--- src/rtl/spi_master_multi_if.sv ---
// Bundle between the local controller and the SPI pins for spi_master_multi.
// The master modport is the SPI master's view. The slave modport is the opposite side:
// the controller and the off-chip device.
interface spi_master_multi_if #(
  parameter int unsigned WIDTH  = 8,
  parameter int unsigned NUM_SS = 4
);
  localparam int unsigned SSW = (NUM_SS > 1) ? $clog2(NUM_SS) : 1;

  logic             start;
  logic             cpol;
  logic             cpha;
  logic [SSW-1:0]   ss_sel;
  logic [WIDTH-1:0] data_in;
  logic             busy;
  logic             done;
  logic [WIDTH-1:0] data_out;
  logic             sclk;
  logic             mosi;
  logic             miso;
  logic [NUM_SS-1:0] ss_n;

  modport master (
    input  start, cpol, cpha, ss_sel, data_in, miso,
    output busy, done, data_out, sclk, mosi, ss_n
  );

  modport slave (
    output start, cpol, cpha, ss_sel, data_in, miso,
    input  busy, done, data_out, sclk, mosi, ss_n
  );
endinterface

--- src/rtl/spi_master_multi.sv ---
// Parametrised SPI master: one full-duplex frame per accepted start, any CPOL/CPHA mode,
// programmable SCLK half-period, configurable width and bit order, NUM_SS active-low selects.
module spi_master_multi #(
  parameter int unsigned WIDTH     = 8,
  parameter int unsigned NUM_SS    = 4,
  parameter int unsigned CLK_DIV   = 4,
  parameter bit          LSB_FIRST = 1'b0
) (
  input  logic clk,
  input  logic rst,
  spi_master_multi_if.master bus
);
  localparam int unsigned SSW = (NUM_SS > 1) ? $clog2(NUM_SS) : 1;
  localparam int unsigned DW  = (CLK_DIV > 1) ? $clog2(CLK_DIV) : 1;
  localparam int unsigned TW  = $clog2(2 * WIDTH);

  typedef enum logic [2:0] {IDLE, SETUP, XFER, HOLD, GAP} state_t;

  state_t           state;
  logic [DW-1:0]    div_cnt;
  logic [TW-1:0]    tog_cnt;
  logic             cpha_q;
  logic [WIDTH-1:0] tx_sr;
  logic [WIDTH-1:0] rx_sr;
  logic             tick;
  logic             leading;
  logic             last_tog;

  function automatic logic first_bit(input logic [WIDTH-1:0] v);
    return LSB_FIRST ? v[0] : v[WIDTH-1];
  endfunction

  function automatic logic [WIDTH-1:0] shift_tx(input logic [WIDTH-1:0] v);
    return LSB_FIRST ? (v >> 1) : (v << 1);
  endfunction

  function automatic logic [WIDTH-1:0] shift_rx(input logic [WIDTH-1:0] v, input logic b);
    return LSB_FIRST ? {b, v[WIDTH-1:1]} : {v[WIDTH-2:0], b};
  endfunction

  // Out-of-range selects decode to all lines high.
  function automatic logic [NUM_SS-1:0] ss_decode(input logic [SSW-1:0] sel);
    logic [NUM_SS-1:0] v;
    v = '1;
    for (int unsigned i = 0; i < NUM_SS; i++) begin
      if (32'(sel) == i) v[i] = 1'b0;
    end
    return v;
  endfunction

  // Half-period tick and position of the current SCLK toggle within the frame.
  always_comb begin
    tick     = (state != IDLE) && (div_cnt == DW'(CLK_DIV - 1));
    leading  = ~tog_cnt[0];
    last_tog = (tog_cnt == TW'(2 * WIDTH - 1));
  end

  // Frame sequencer, divider, shift registers and all registered pin/handshake outputs.
  // tx_sr always holds the bits not yet presented on mosi. In mode cpha=0 the first bit is
  // presented at start, so tx_sr is loaded pre-shifted. Both modes then see exactly WIDTH
  // presentations.
  always_ff @(posedge clk or posedge rst) begin
    if (rst) begin
      state        <= IDLE;
      div_cnt      <= '0;
      tog_cnt      <= '0;
      cpha_q       <= 1'b0;
      tx_sr        <= '0;
      rx_sr        <= '0;
      bus.sclk     <= 1'b0;
      bus.mosi     <= 1'b0;
      bus.ss_n     <= '1;
      bus.busy     <= 1'b0;
      bus.done     <= 1'b0;
      bus.data_out <= '0;
    end else begin
      bus.done <= 1'b0;

      if (state == IDLE || tick) div_cnt <= '0;
      else                       div_cnt <= div_cnt + 1'b1;

      case (state)
        IDLE: begin
          bus.sclk <= bus.cpol;
          bus.ss_n <= '1;
          if (bus.start) begin
            cpha_q   <= bus.cpha;
            rx_sr    <= '0;
            tog_cnt  <= '0;
            bus.busy <= 1'b1;
            bus.ss_n <= ss_decode(bus.ss_sel);
            if (!bus.cpha) begin
              bus.mosi <= first_bit(bus.data_in);
              tx_sr    <= shift_tx(bus.data_in);
            end else begin
              tx_sr    <= bus.data_in;
            end
            state <= SETUP;
          end
        end

        SETUP: begin
          if (tick) state <= XFER;
        end

        XFER: begin
          if (tick) begin
            bus.sclk <= ~bus.sclk;
            tog_cnt  <= tog_cnt + 1'b1;
            if (leading) begin
              if (cpha_q) begin
                bus.mosi <= first_bit(tx_sr);
                tx_sr    <= shift_tx(tx_sr);
              end else begin
                rx_sr <= shift_rx(rx_sr, bus.miso);
              end
            end else begin
              if (cpha_q) begin
                rx_sr <= shift_rx(rx_sr, bus.miso);
              end else if (!last_tog) begin
                bus.mosi <= first_bit(tx_sr);
                tx_sr    <= shift_tx(tx_sr);
              end
            end
            if (last_tog) state <= HOLD;
          end
        end

        HOLD: begin
          if (tick) begin
            bus.ss_n <= '1;
            state    <= GAP;
          end
        end

        GAP: begin
          if (tick) begin
            bus.data_out <= rx_sr;
            bus.done     <= 1'b1;
            bus.busy     <= 1'b0;
            state        <= IDLE;
          end
        end

        default: state <= IDLE;
      endcase
    end
  end
endmodule

--- src/flat_wrapper.sv ---
// flat-port wrapper written by rule: the top's interface ports become plain ports
module spi_master_multi_flat 
#(
  parameter int unsigned WIDTH     = 8,
  parameter int unsigned NUM_SS    = 4,
  parameter int unsigned CLK_DIV   = 4,
  parameter bit          LSB_FIRST = 1'b0
)
  (clk, rst, bus_start, bus_cpol, bus_cpha, bus_ss_sel, bus_data_in, bus_miso, bus_busy, bus_done, bus_data_out, bus_sclk, bus_mosi, bus_ss_n);
  spi_master_multi_if #(.WIDTH(WIDTH), .NUM_SS(NUM_SS)) bus_i ();
  input  logic clk;
  input  logic rst;
  input wire logic [$bits(bus_i.start)-1:0] bus_start;
  input wire logic [$bits(bus_i.cpol)-1:0] bus_cpol;
  input wire logic [$bits(bus_i.cpha)-1:0] bus_cpha;
  input wire logic [$bits(bus_i.ss_sel)-1:0] bus_ss_sel;
  input wire logic [$bits(bus_i.data_in)-1:0] bus_data_in;
  input wire logic [$bits(bus_i.miso)-1:0] bus_miso;
  output wire logic [$bits(bus_i.busy)-1:0] bus_busy;
  output wire logic [$bits(bus_i.done)-1:0] bus_done;
  output wire logic [$bits(bus_i.data_out)-1:0] bus_data_out;
  output wire logic [$bits(bus_i.sclk)-1:0] bus_sclk;
  output wire logic [$bits(bus_i.mosi)-1:0] bus_mosi;
  output wire logic [$bits(bus_i.ss_n)-1:0] bus_ss_n;
  assign bus_i.start = bus_start;
  assign bus_i.cpol = bus_cpol;
  assign bus_i.cpha = bus_cpha;
  assign bus_i.ss_sel = bus_ss_sel;
  assign bus_i.data_in = bus_data_in;
  assign bus_i.miso = bus_miso;
  assign bus_busy = bus_i.busy;
  assign bus_done = bus_i.done;
  assign bus_data_out = bus_i.data_out;
  assign bus_sclk = bus_i.sclk;
  assign bus_mosi = bus_i.mosi;
  assign bus_ss_n = bus_i.ss_n;
  spi_master_multi #(.WIDTH(WIDTH), .NUM_SS(NUM_SS), .CLK_DIV(CLK_DIV), .LSB_FIRST(LSB_FIRST)) u_core (.clk(clk), .rst(rst), .bus(bus_i));
endmodule
--- config.mk ---
export PLATFORM = asap7
export DESIGN_NAME = spi_master_multi_flat
export DESIGN_NICKNAME = d
export VERILOG_FILES = /design/src/rtl/spi_master_multi_if.sv /design/src/rtl/spi_master_multi.sv /design/src/flat_wrapper.sv
export SDC_FILE = /design/constraint.sdc
export NUM_CORES = 1
export LEC_CHECK = 0
export ABC_AREA = 0
export ABC_CLOCK_PERIOD_IN_PS = 260
export BUFFER_PORTS_ARGS = -buffer_cell BUFx2_ASAP7_75t_R
export CORE_MARGIN = 1.5
export CORE_UTILIZATION = 52
export CORNER = TC
export CTS_CLUSTER_DIAMETER = 20
export DETAILED_ROUTE_END_ITERATION = 10
export GPL_ROUTABILITY_DRIVEN = 0
export GPL_TIMING_DRIVEN = 1
export PLACE_DENSITY_LB_ADDON = 0.1
export SLEW_MARGIN = 20
export SYNTH_ARGS = -nofsm -noshare
export SYNTH_HDL_FRONTEND = slang
export SYNTH_SLANG_ARGS = --single-unit
--- constraint.sdc ---
# times in ps, capacitances in fF
create_clock -name clk -period 260 [get_ports clk]
set_clock_uncertainty 5 [all_clocks]
set_input_delay 0 -clock clk [delete_from_list [all_inputs] [get_ports clk]]
set_output_delay 0 -clock clk [all_outputs]
set_load 2 [all_outputs]
==> results of run 1 <==
## final timing paths
path,from,to,slack [ps]
max in group asynchronous,rst,u_core.bus.ss_n[3]$_DFFE_PP1P_,196
min,bus_start,u_core.cpha_q$_DFFE_PP0P_,2
max reg2reg,u_core.state[1]$_DFFE_PP0P_,u_core.bus.mosi$_DFFE_PP0P_,1
min in group asynchronous,rst,u_core.bus.busy$_DFFE_PP0P_,11
max,u_core.state[1]$_DFFE_PP0P_,u_core.bus.mosi$_DFFE_PP0P_,1
min reg2reg,u_core.rx_sr[7]$_DFFE_PP0P_,u_core.rx_sr[7]$_DFFE_PP0P_,51
## layout make-up
cell class | count | share of cell area, %
flip-flops and latches | 42 | 38.6
multi-input cells | 120 | 30.5
repair buffers | 83 | 16.0
inverters | 44 | 4.73
tie cells | 42 | 4.45
well taps | 56 | 3.95
clock buffers | 7 | 1.55
clock inverters | 1 | 0.247
## routing by layer
layer	vias to the layer above	share of wire, %	GRT usage, %
M1	915	-	-
M2	1275	37	13.9
M5	0	4.4	2.36
M3	105	51	13.1
M6	0	0	0
M7	-	0	0
M4	27	7.5	2.14
## worst register-to-register path, stage delays in order, from the launching register on
cell and delay, ps:
DFFASRHQNx1 76, OR3x1 37, AO21x2 32, AO21x2 34, BUFx6f 23, OR4x1 34, OA21x2 19
## registers in the layout, indices dropped and copies added (netlist names)
register             cells
u_core.bus.mosi          1
u_core.bus.data_out      8
u_core.state             3
u_core.bus.ss_n          4
u_core.bus.busy          1
u_core.tog_cnt           4
u_core.tx_sr             8
u_core.rx_sr             8
u_core.div_cnt           2
u_core.bus.sclk          1
u_core.cpha_q            1
u_core.bus.done          1
## cells in the mapped netlist, types with 2 or more instances
cell / count / area, sq um
AND4x1: 2 / 0.204
AND3x1: 4 / 0.350
OA21x2: 14 / 1.43
OAI22x1: 4 / 0.583
NOR2x1: 6 / 0.525
AO21x1: 20 / 1.75
OAI21x1: 6 / 0.700
NAND2x1: 20 / 1.75
BUFx6f: 2 / 0.292
OR3x1: 7 / 0.612
OR2x2: 3 / 0.262
AND2x2: 5 / 0.437
OA211x2: 9 / 1.05
DFFASRHQNx1: 42 / 15.9
INVx1: 44 / 1.92
AO32x1: 6 / 0.700
BUFx2: 3 / 0.219
AOI211x1: 7 / 1.22
## repair_timing
item | in CTS | in global routing
hold buffers | 28 | 0
cloned | 0 | 1
setup endpoints to repair | 6 | 11
pin swaps | 0 | 2
endpoints found under the hold margin | 52 | 0
setup buffers | 2 | 3
gates resized for setup | 3 | 1
## stage by stage
step	setup TNS (ps)	area (sq um)	hold WS (ps)	instances
CTS	0	40.9	2.24	391
global route	-40.9	41.3	0.745	395
finish	0	41.3	2.25	395
detailed placement	0	37.8	9.59	353
floorplan	-95.5	33.1	11.0	255
global placement	0	37.8	9.27	353
## power by group
| group | internal [mW] | switching [mW] | total (mW) |
|---|---|---|---|
| Clock | 0.0420 | 0.0638 | 0.106 |
| Sequential | 0.255 | 0.0466 | 0.301 |
| Combinational | 0.213 | 0.209 | 0.422 |
## cell families (layout without fill, tap and decap cells)
| group | Yosys count | after routing | share of synthesized area [%] |
|---|---|---|---|
| DFF | 42 | 42 | 51.0 |
| AOI/OAI and AO/OA | 68 | 68 | 24.5 |
| and+or+nand+nor | 50 | 50 | 14.5 |
| xor gates and xnor gates | 2 | 2 | 1.03 |
| buffers and inverters | 51 | 135 | 8.91 |
| other | 1 | 42 | 0.140 |
## layout by cell type, fill, tap and decap left out, drive strengths merged, types with 7 or more instances in the layout
master     synthesis  final
BUF                7     90
INV               44     45
DFFASRHQN         42     42
TIEHI              1     42
AO21              21     21
NAND2             20     20
OA21              14     14
OA211              9      9
OR3                7      7
AOI211             7      7
==> metrics, run 1 <==
# fillers=325; Sink Count=42; count of yosys warnings during synthesis=1; final WL=572 microns; r2r worst-path depth=6; IO Count=32; grt total ovfl=0; Final Hold Violating Endpoints=0; crit-path leading delay family=compound AO/OA/AOI/OAI gates; DRC Markers=0; Worst Path Buf+Inv=1; mapped cell area=31.2 sq um; cell area power density=20100 mW/mm^2; Routed WL per cell=1.45 microns; share of flip-flops with an asynchronous set or reset=100%; Pleak=29.7 nW; WL M2=214 microns; H-tree depth=2; post-synth cell types=28; Routed Antenna Nets=0; Final Cycle Share=99.6%; Area growth syn-to-layout=32.2%; Critical Setup Path Class=register to register; M4 wire len=43 microns; status=finished clean; max_cap viols=0; RSZ-0062 raised after global routing=true; Clock Latency Late Sink=55 ps; Max-slew headroom=70.4%; share of post-route cells with drive strength above 1=38.6%; die area=116 sq um; Final WS setup=1.03 ps; Final min period=259 ps; startpoint types=register; diode count=0; DP HPWL=414 microns; TritonCTS clock tree=built; Initial DRC Count=25; first-pass GRT wire length=965 microns; Top FF cell, synth=DFFASRHQNx1; synthesized flop and latch total=42; worst hold path class=primary input to register; Initial Util=53.5%; Core Box Area=58.4 sq um; crit path max fanout=8; WL M3=289 microns; FF/Latch Area=15.9 sq um; floorplan row count=28; hold depth=5; via count=2322; Util after Layout=70.7%; post-synthesis sequential area ratio=51.0%; critical path data required time=312 ps; Vias/cell=5.88; peak supply drop=5190 uV; Mapped Cells=214; CP Capture Type=register; CP peak stage delay=76 ps; Global Route Usage Sum=6.44%; maximum clock path buffer count=2; number of global-route vias before repair=2217; total CTS buffers=5; Stages on worst setup path=6; Power, Total=0.830 mW; multi-input logic area=12.6 sq um; Cell Chain, Critical Path=OR3x1 > AO21x2 > AO21x2 > BUFx6f > OR4x1 > OA21x2; die height=10.8 microns; Least-Margin Pin Slew=94.8 ps; clock transition at the registers of the reported paths=40 ps; critical path arrival=311 ps; nets=354; CTS Root Cell=BUFx2; Slowest cell on crit path=DFFASRHQNx1; Setup-failing EPs final=0; Place WS=1.56 ps; PortBufs=31; fmax=3.86 GHz; most frequent CP cell=AO21x2; die width=10.8 microns; synthesized area per cell=0.146 sq um; Pins Over Slew Limit=0; pin count of the biggest net entering global routing=32; router iterations before antenna repair=3
No activity file was read; power rests on OpenSTA's default activity.
==> run 2: changes to the inputs <==
ABC_CLOCK_PERIOD_IN_PS = 315   (was 260)
CORE_UTILIZATION = 55   (was 52)
clock period = 315 ps   (was 260 ps; I/O delays follow)
==> metrics, run 2 (same netlist as run 1, synthesis figures left out) <==
max_cap viols=0; critical path data required time=348 ps; setup_tns=0 ps; CP peak stage delay=88 ps; dpl cell area=36.7 sq um; via count=2285; TritonCTS clock tree=built; CTS Root Cell=BUFx2; Routed WL per cell=1.45 microns; worst hold path class=primary input to register; Finished Layout Cells=381; Clock Latency Late Sink=53 ps; Least-Margin Pin Slew=87.6 ps; status=finished clean; Final min period=296 ps; Critical Setup Path Class=register to register; number of global-route vias before repair=2124; DP HPWL=407 microns; first-pass GRT wire length=943 microns; grt total ovfl=0; die height=10.5 microns; startpoint types=register; worst hold margin=7.71 ps; nets=342; die area=111 sq um; Final Cycle Share=94.0%; router iterations before antenna repair=3; biggest regs=u_core.bus.data_out (8), u_core.rx_sr (8), u_core.tx_sr (8); Initial DRC Count=38; total CTS buffers=5; CP Capture Type=register; RSZ-0062 raised after global routing=false; final WL=554 microns; diode count=0; Slowest cell on crit path=DFFASRHQNx1; Max-slew headroom=72.6%; Global Route Usage Sum=6.44%; most frequent CP cell=AO21x1; critical path arrival=329 ps; Cell Chain, Critical Path=NAND2x1 > AO21x1 > AO21x1 > BUFx3 > OR4x1 > OA21x2; PortBufs=31; Routed Antenna Nets=0; Final Hold Violating Endpoints=0; commonest non-fill, non-tap cell in the layout=BUFx2; Initial Util=57.1%; clock transition at the registers of the reported paths=36 ps; cts repair resizes=0; maximum clock path buffer count=2; Pins Over Slew Limit=0; Hold Buf Count CTS=32; Area growth syn-to-layout=27.6%; placed cell count=341; Pleak=27.1 nW; DRC Markers=0; H-tree depth=2; pin count of the biggest net entering global routing=29; design area=39.9 sq um; fmax=3.38 GHz; most frequent cells in the layout=BUFx2 (69), INVx1 (43), DFFASRHQNx1 (42), TIEHIx1 (42); die width=10.5 microns; floorplan row count=27; Sink Count=42; crit path max fanout=17; cell area power density=16400 mW/mm^2; share of post-route cells with drive strength above 1=35.2%; setup bufs post-CTS=0; IO Count=32; Vias/cell=6.00; peak supply drop=3920 uV; Setup-failing EPs final=0; Core Box Area=54.7 sq um
[run 2: per-stage QoR]
step	power (mW)	setup slack [ps]	utilization, %
3_5_place_dp	0.549	24.0	67.1
2_1_floorplan	0.504	32.2	-
4_1_cts	0.655	19.9	72.9
3_3_place_gp	0.545	28.7	67.1
5_1_grt	0.678	11.4	72.9
6_report	0.654	19.0	72.9
[run 2: worst max-delay path: cells and delay by family, from the launching register on]
kind / cells / cell delay (ps)
buffers and inverters: 1 / 35
DFF: 1 / 88
and+or+nand+nor: 2 / 62
AOI/OAI and AO/OA: 3 / 90
[run 2: layout make-up]
| cell class | count | area [sq um] |
|---|---|---|
| Clock buffer | 8 | 0.816 |
| Fill cell | 289 | 14.8 |
| Inverter | 44 | 1.94 |
| Multi-Input combinational cell | 120 | 12.5 |
| Sequential cell | 42 | 15.9 |
| Tap cell | 54 | 1.57 |
| Tie cell | 42 | 1.84 |
| Timing Repair Buffer | 71 | 5.29 |
[run 2: worst paths after layout]
| path | startpoint | slack, ps | endpoint | cells after the start |
|---|---|---|---|---|
| worst min-delay path | bus_start | 8 | u_core.cpha_q$_DFFE_PP0P_ | 5 |
| worst min register to register | u_core.rx_sr[7]$_DFFE_PP0P_ | 51 | u_core.rx_sr[7]$_DFFE_PP0P_ | 1 |
| max in group asynchronous | rst | 241 | u_core.bus.ss_n[2]$_DFFE_PP1P_ | 6 |
| worst max-delay path | u_core.state[2]$_DFFE_PP0P_ | 19 | u_core.bus.mosi$_DFFE_PP0P_ | 6 |
| worst max register to register | u_core.state[2]$_DFFE_PP0P_ | 19 | u_core.bus.mosi$_DFFE_PP0P_ | 6 |
| min in group asynchronous | rst | 17 | u_core.bus.busy$_DFFE_PP0P_ | 6 |
[run 2: report_power, final]
| part | leakage, nW | switching [mW] | total (mW) | internal (mW) |
|---|---|---|---|---|
| combinational | 19.4 | 0.159 | 0.307 | 0.148 |
| clock | 0.955 | 0.0490 | 0.0922 | 0.0431 |
| sequential | 6.80 | 0.0438 | 0.254 | 0.211 |
| total | 27.1 | 0.252 | 0.654 | 0.402 |
[run 2: metal layers]
metal | GRT usage [%] | up-vias | wire length [microns]
M1 | - | 891 | -
M2 | 13.5 | 1261 | 202
M3 | 13.2 | 108 | 282
M4 | 2.39 | 25 | 45
M5 | 2.25 | 0 | 24
M6 | 0 | 0 | 0
M7 | 0 | - | 0
==> run 3: changes to the inputs <==
ABC_CLOCK_PERIOD_IN_PS = 290   (was 315)
RECOVER_POWER = 50   (was not set)
clock period = 290 ps   (was 315 ps; I/O delays follow)
==> metrics, run 3 (same netlist as run 1, synthesis figures left out) <==
Sink Count=42; DP HPWL=399 microns; CP Capture Type=register; Flop pwr share=37.4%; via count=2300; Comb power frac=49.3%; clock transition at the registers of the reported paths=41 ps; Vias/cell=5.93; biggest regs=u_core.bus.data_out (8), u_core.rx_sr (8), u_core.tx_sr (8); Initial DRC Count=37; crit path max fanout=5; Setup-failing EPs final=0; Initial Util=57.1%; die area=111 sq um; setup_tns=0 ps; total CTS buffers=5; Final Cycle Share=98.6%; Net Switching=0.284 mW; cts repair resizes=0; RSZ-0062 raised after global routing=true; Critical Setup Path Class=register to register; Global Route Usage Sum=6.51%; Area growth syn-to-layout=29.4%; Least-Margin Pin Slew=126 ps; critical path arrival=323 ps; multi-input logic area=12.5 sq um; Final Hold Violating Endpoints=0; most frequent cells in the layout=BUFx2 (71), INVx1 (44), DFFASRHQNx1 (42), TIEHIx1 (42); peak supply drop=4130 uV; Routed Antenna Nets=0; Clock Latency Late Sink=56 ps; number of global-route vias before repair=2190; Finished Layout Cells=388; maximum clock path buffer count=2; commonest non-fill, non-tap cell in the layout=BUFx2; # fillers=300; router iterations before antenna repair=3; TritonCTS clock tree=built; Final min period=286 ps; Cell Int Power=0.440 mW; share of post-route cells with drive strength above 1=36.2%; die height=10.5 microns; floorplan row count=27; cell area power density=17900 mW/mm^2; worst hold path class=primary input to register; DRC Markers=0; sw frac=39.2%; pin count of the biggest net entering global routing=30; H-tree depth=2; PortBufs=31; placed cell count=346; fmax=3.50 GHz; max_cap viols=0; die width=10.5 microns; CTS Root Cell=BUFx2; critical path data required time=327 ps; worst hold margin=1.18 ps; diode count=0; setup bufs post-CTS=0; clock power share=13.3%; nets=349; status=finished clean; Routed WL per cell=1.43 microns; IO Count=32; grt total ovfl=0; design area=40.4 sq um; Pins Over Slew Limit=0; first-pass GRT wire length=951 microns; FF/Latch Area=15.9 sq um; final WL=554 microns; startpoint types=register; Pleak=28.0 nW; Max-slew headroom=60.6%; dpl cell area=37.2 sq um; Core Box Area=54.7 sq um
[run 3: cell types whose count changed in the layout (fill, tap and decap cells not counted), sizes merged]
cell  change
BUF       +5
INV       +2
[run 3: what timing repair did]
item                       CTS  global route
hold endpoints to repair    44             0
setup endpoints to repair    0             1
hold buffers                34             0
[run 3: layout make-up]
type | instances | area share (%)
flip-flops and latches | 42 | 39.4
multi-input cells | 120 | 30.9
repair buffers | 78 | 14.6
inverters | 44 | 4.76
tie cells | 42 | 4.54
well taps | 54 | 3.89
clock buffers | 6 | 1.41
clock inverters | 2 | 0.469
[run 3: path summary, 6_finish.rpt]
kind / to / slack (ps) / cells past startpoint / startpoint
worst max-delay path: u_core.bus.ss_n[2]$_DFFE_PP1P_ / 4 / 8 / u_core.state[1]$_DFFE_PP0P_
worst min-delay path: u_core.cpha_q$_DFFE_PP0P_ / 1 / 5 / bus_start
worst max register to register: u_core.bus.ss_n[2]$_DFFE_PP1P_ / 4 / 8 / u_core.state[1]$_DFFE_PP0P_
worst min register to register: u_core.rx_sr[7]$_DFFE_PP0P_ / 51 / 1 / u_core.rx_sr[7]$_DFFE_PP0P_
max in group asynchronous: u_core.tx_sr[6]$_DFFE_PP0P_ / 211 / 6 / rst
min in group asynchronous: u_core.bus.data_out[3]$_DFFE_PP0P_ / 15 / 6 / rst
[run 3: through the flow]
stage | util (%) | power (mW) | setup slack [ps]
after floorplan | - | 0.548 | 7.20
after global placement | 68.0 | 0.608 | 28.4
after detailed placement | 68.0 | 0.611 | 21.5
after CTS | 73.9 | 0.725 | 8.20
after global routing | 73.9 | 0.751 | -0.732
final | 73.9 | 0.725 | 3.94
[run 3: power groups by stage]
stage	Combinational [mW]	Sequential (mW)	Clock, mW
global placement	0.332	0.276	0
global route	0.374	0.275	0.102
floorplan	0.267	0.281	0
CTS	0.357	0.271	0.0972
detailed placement	0.335	0.277	0
finish	0.357	0.271	0.0963
[run 3: critical path, cell delays in order, from the launching register on]
cell and delay, ps:
DFFASRHQNx1 73, INVx1 29, BUFx3 28, AND4x1 37
NOR2x1 20, AO32x1 35, BUFx2 19, INVx1 7
BUFx2 17
[run 3: layer usage]
layer	wire length (microns)	part of all wire, %	vias to the layer above	track usage (%)
M1	-	-	905	-
M2	198	36	1239	13.0
M3	282	51	130	13.9
M4	46	8.3	26	2.18
M5	28	5.1	0	2.48
M6	0	0	0	0
M7	0	0	-	0
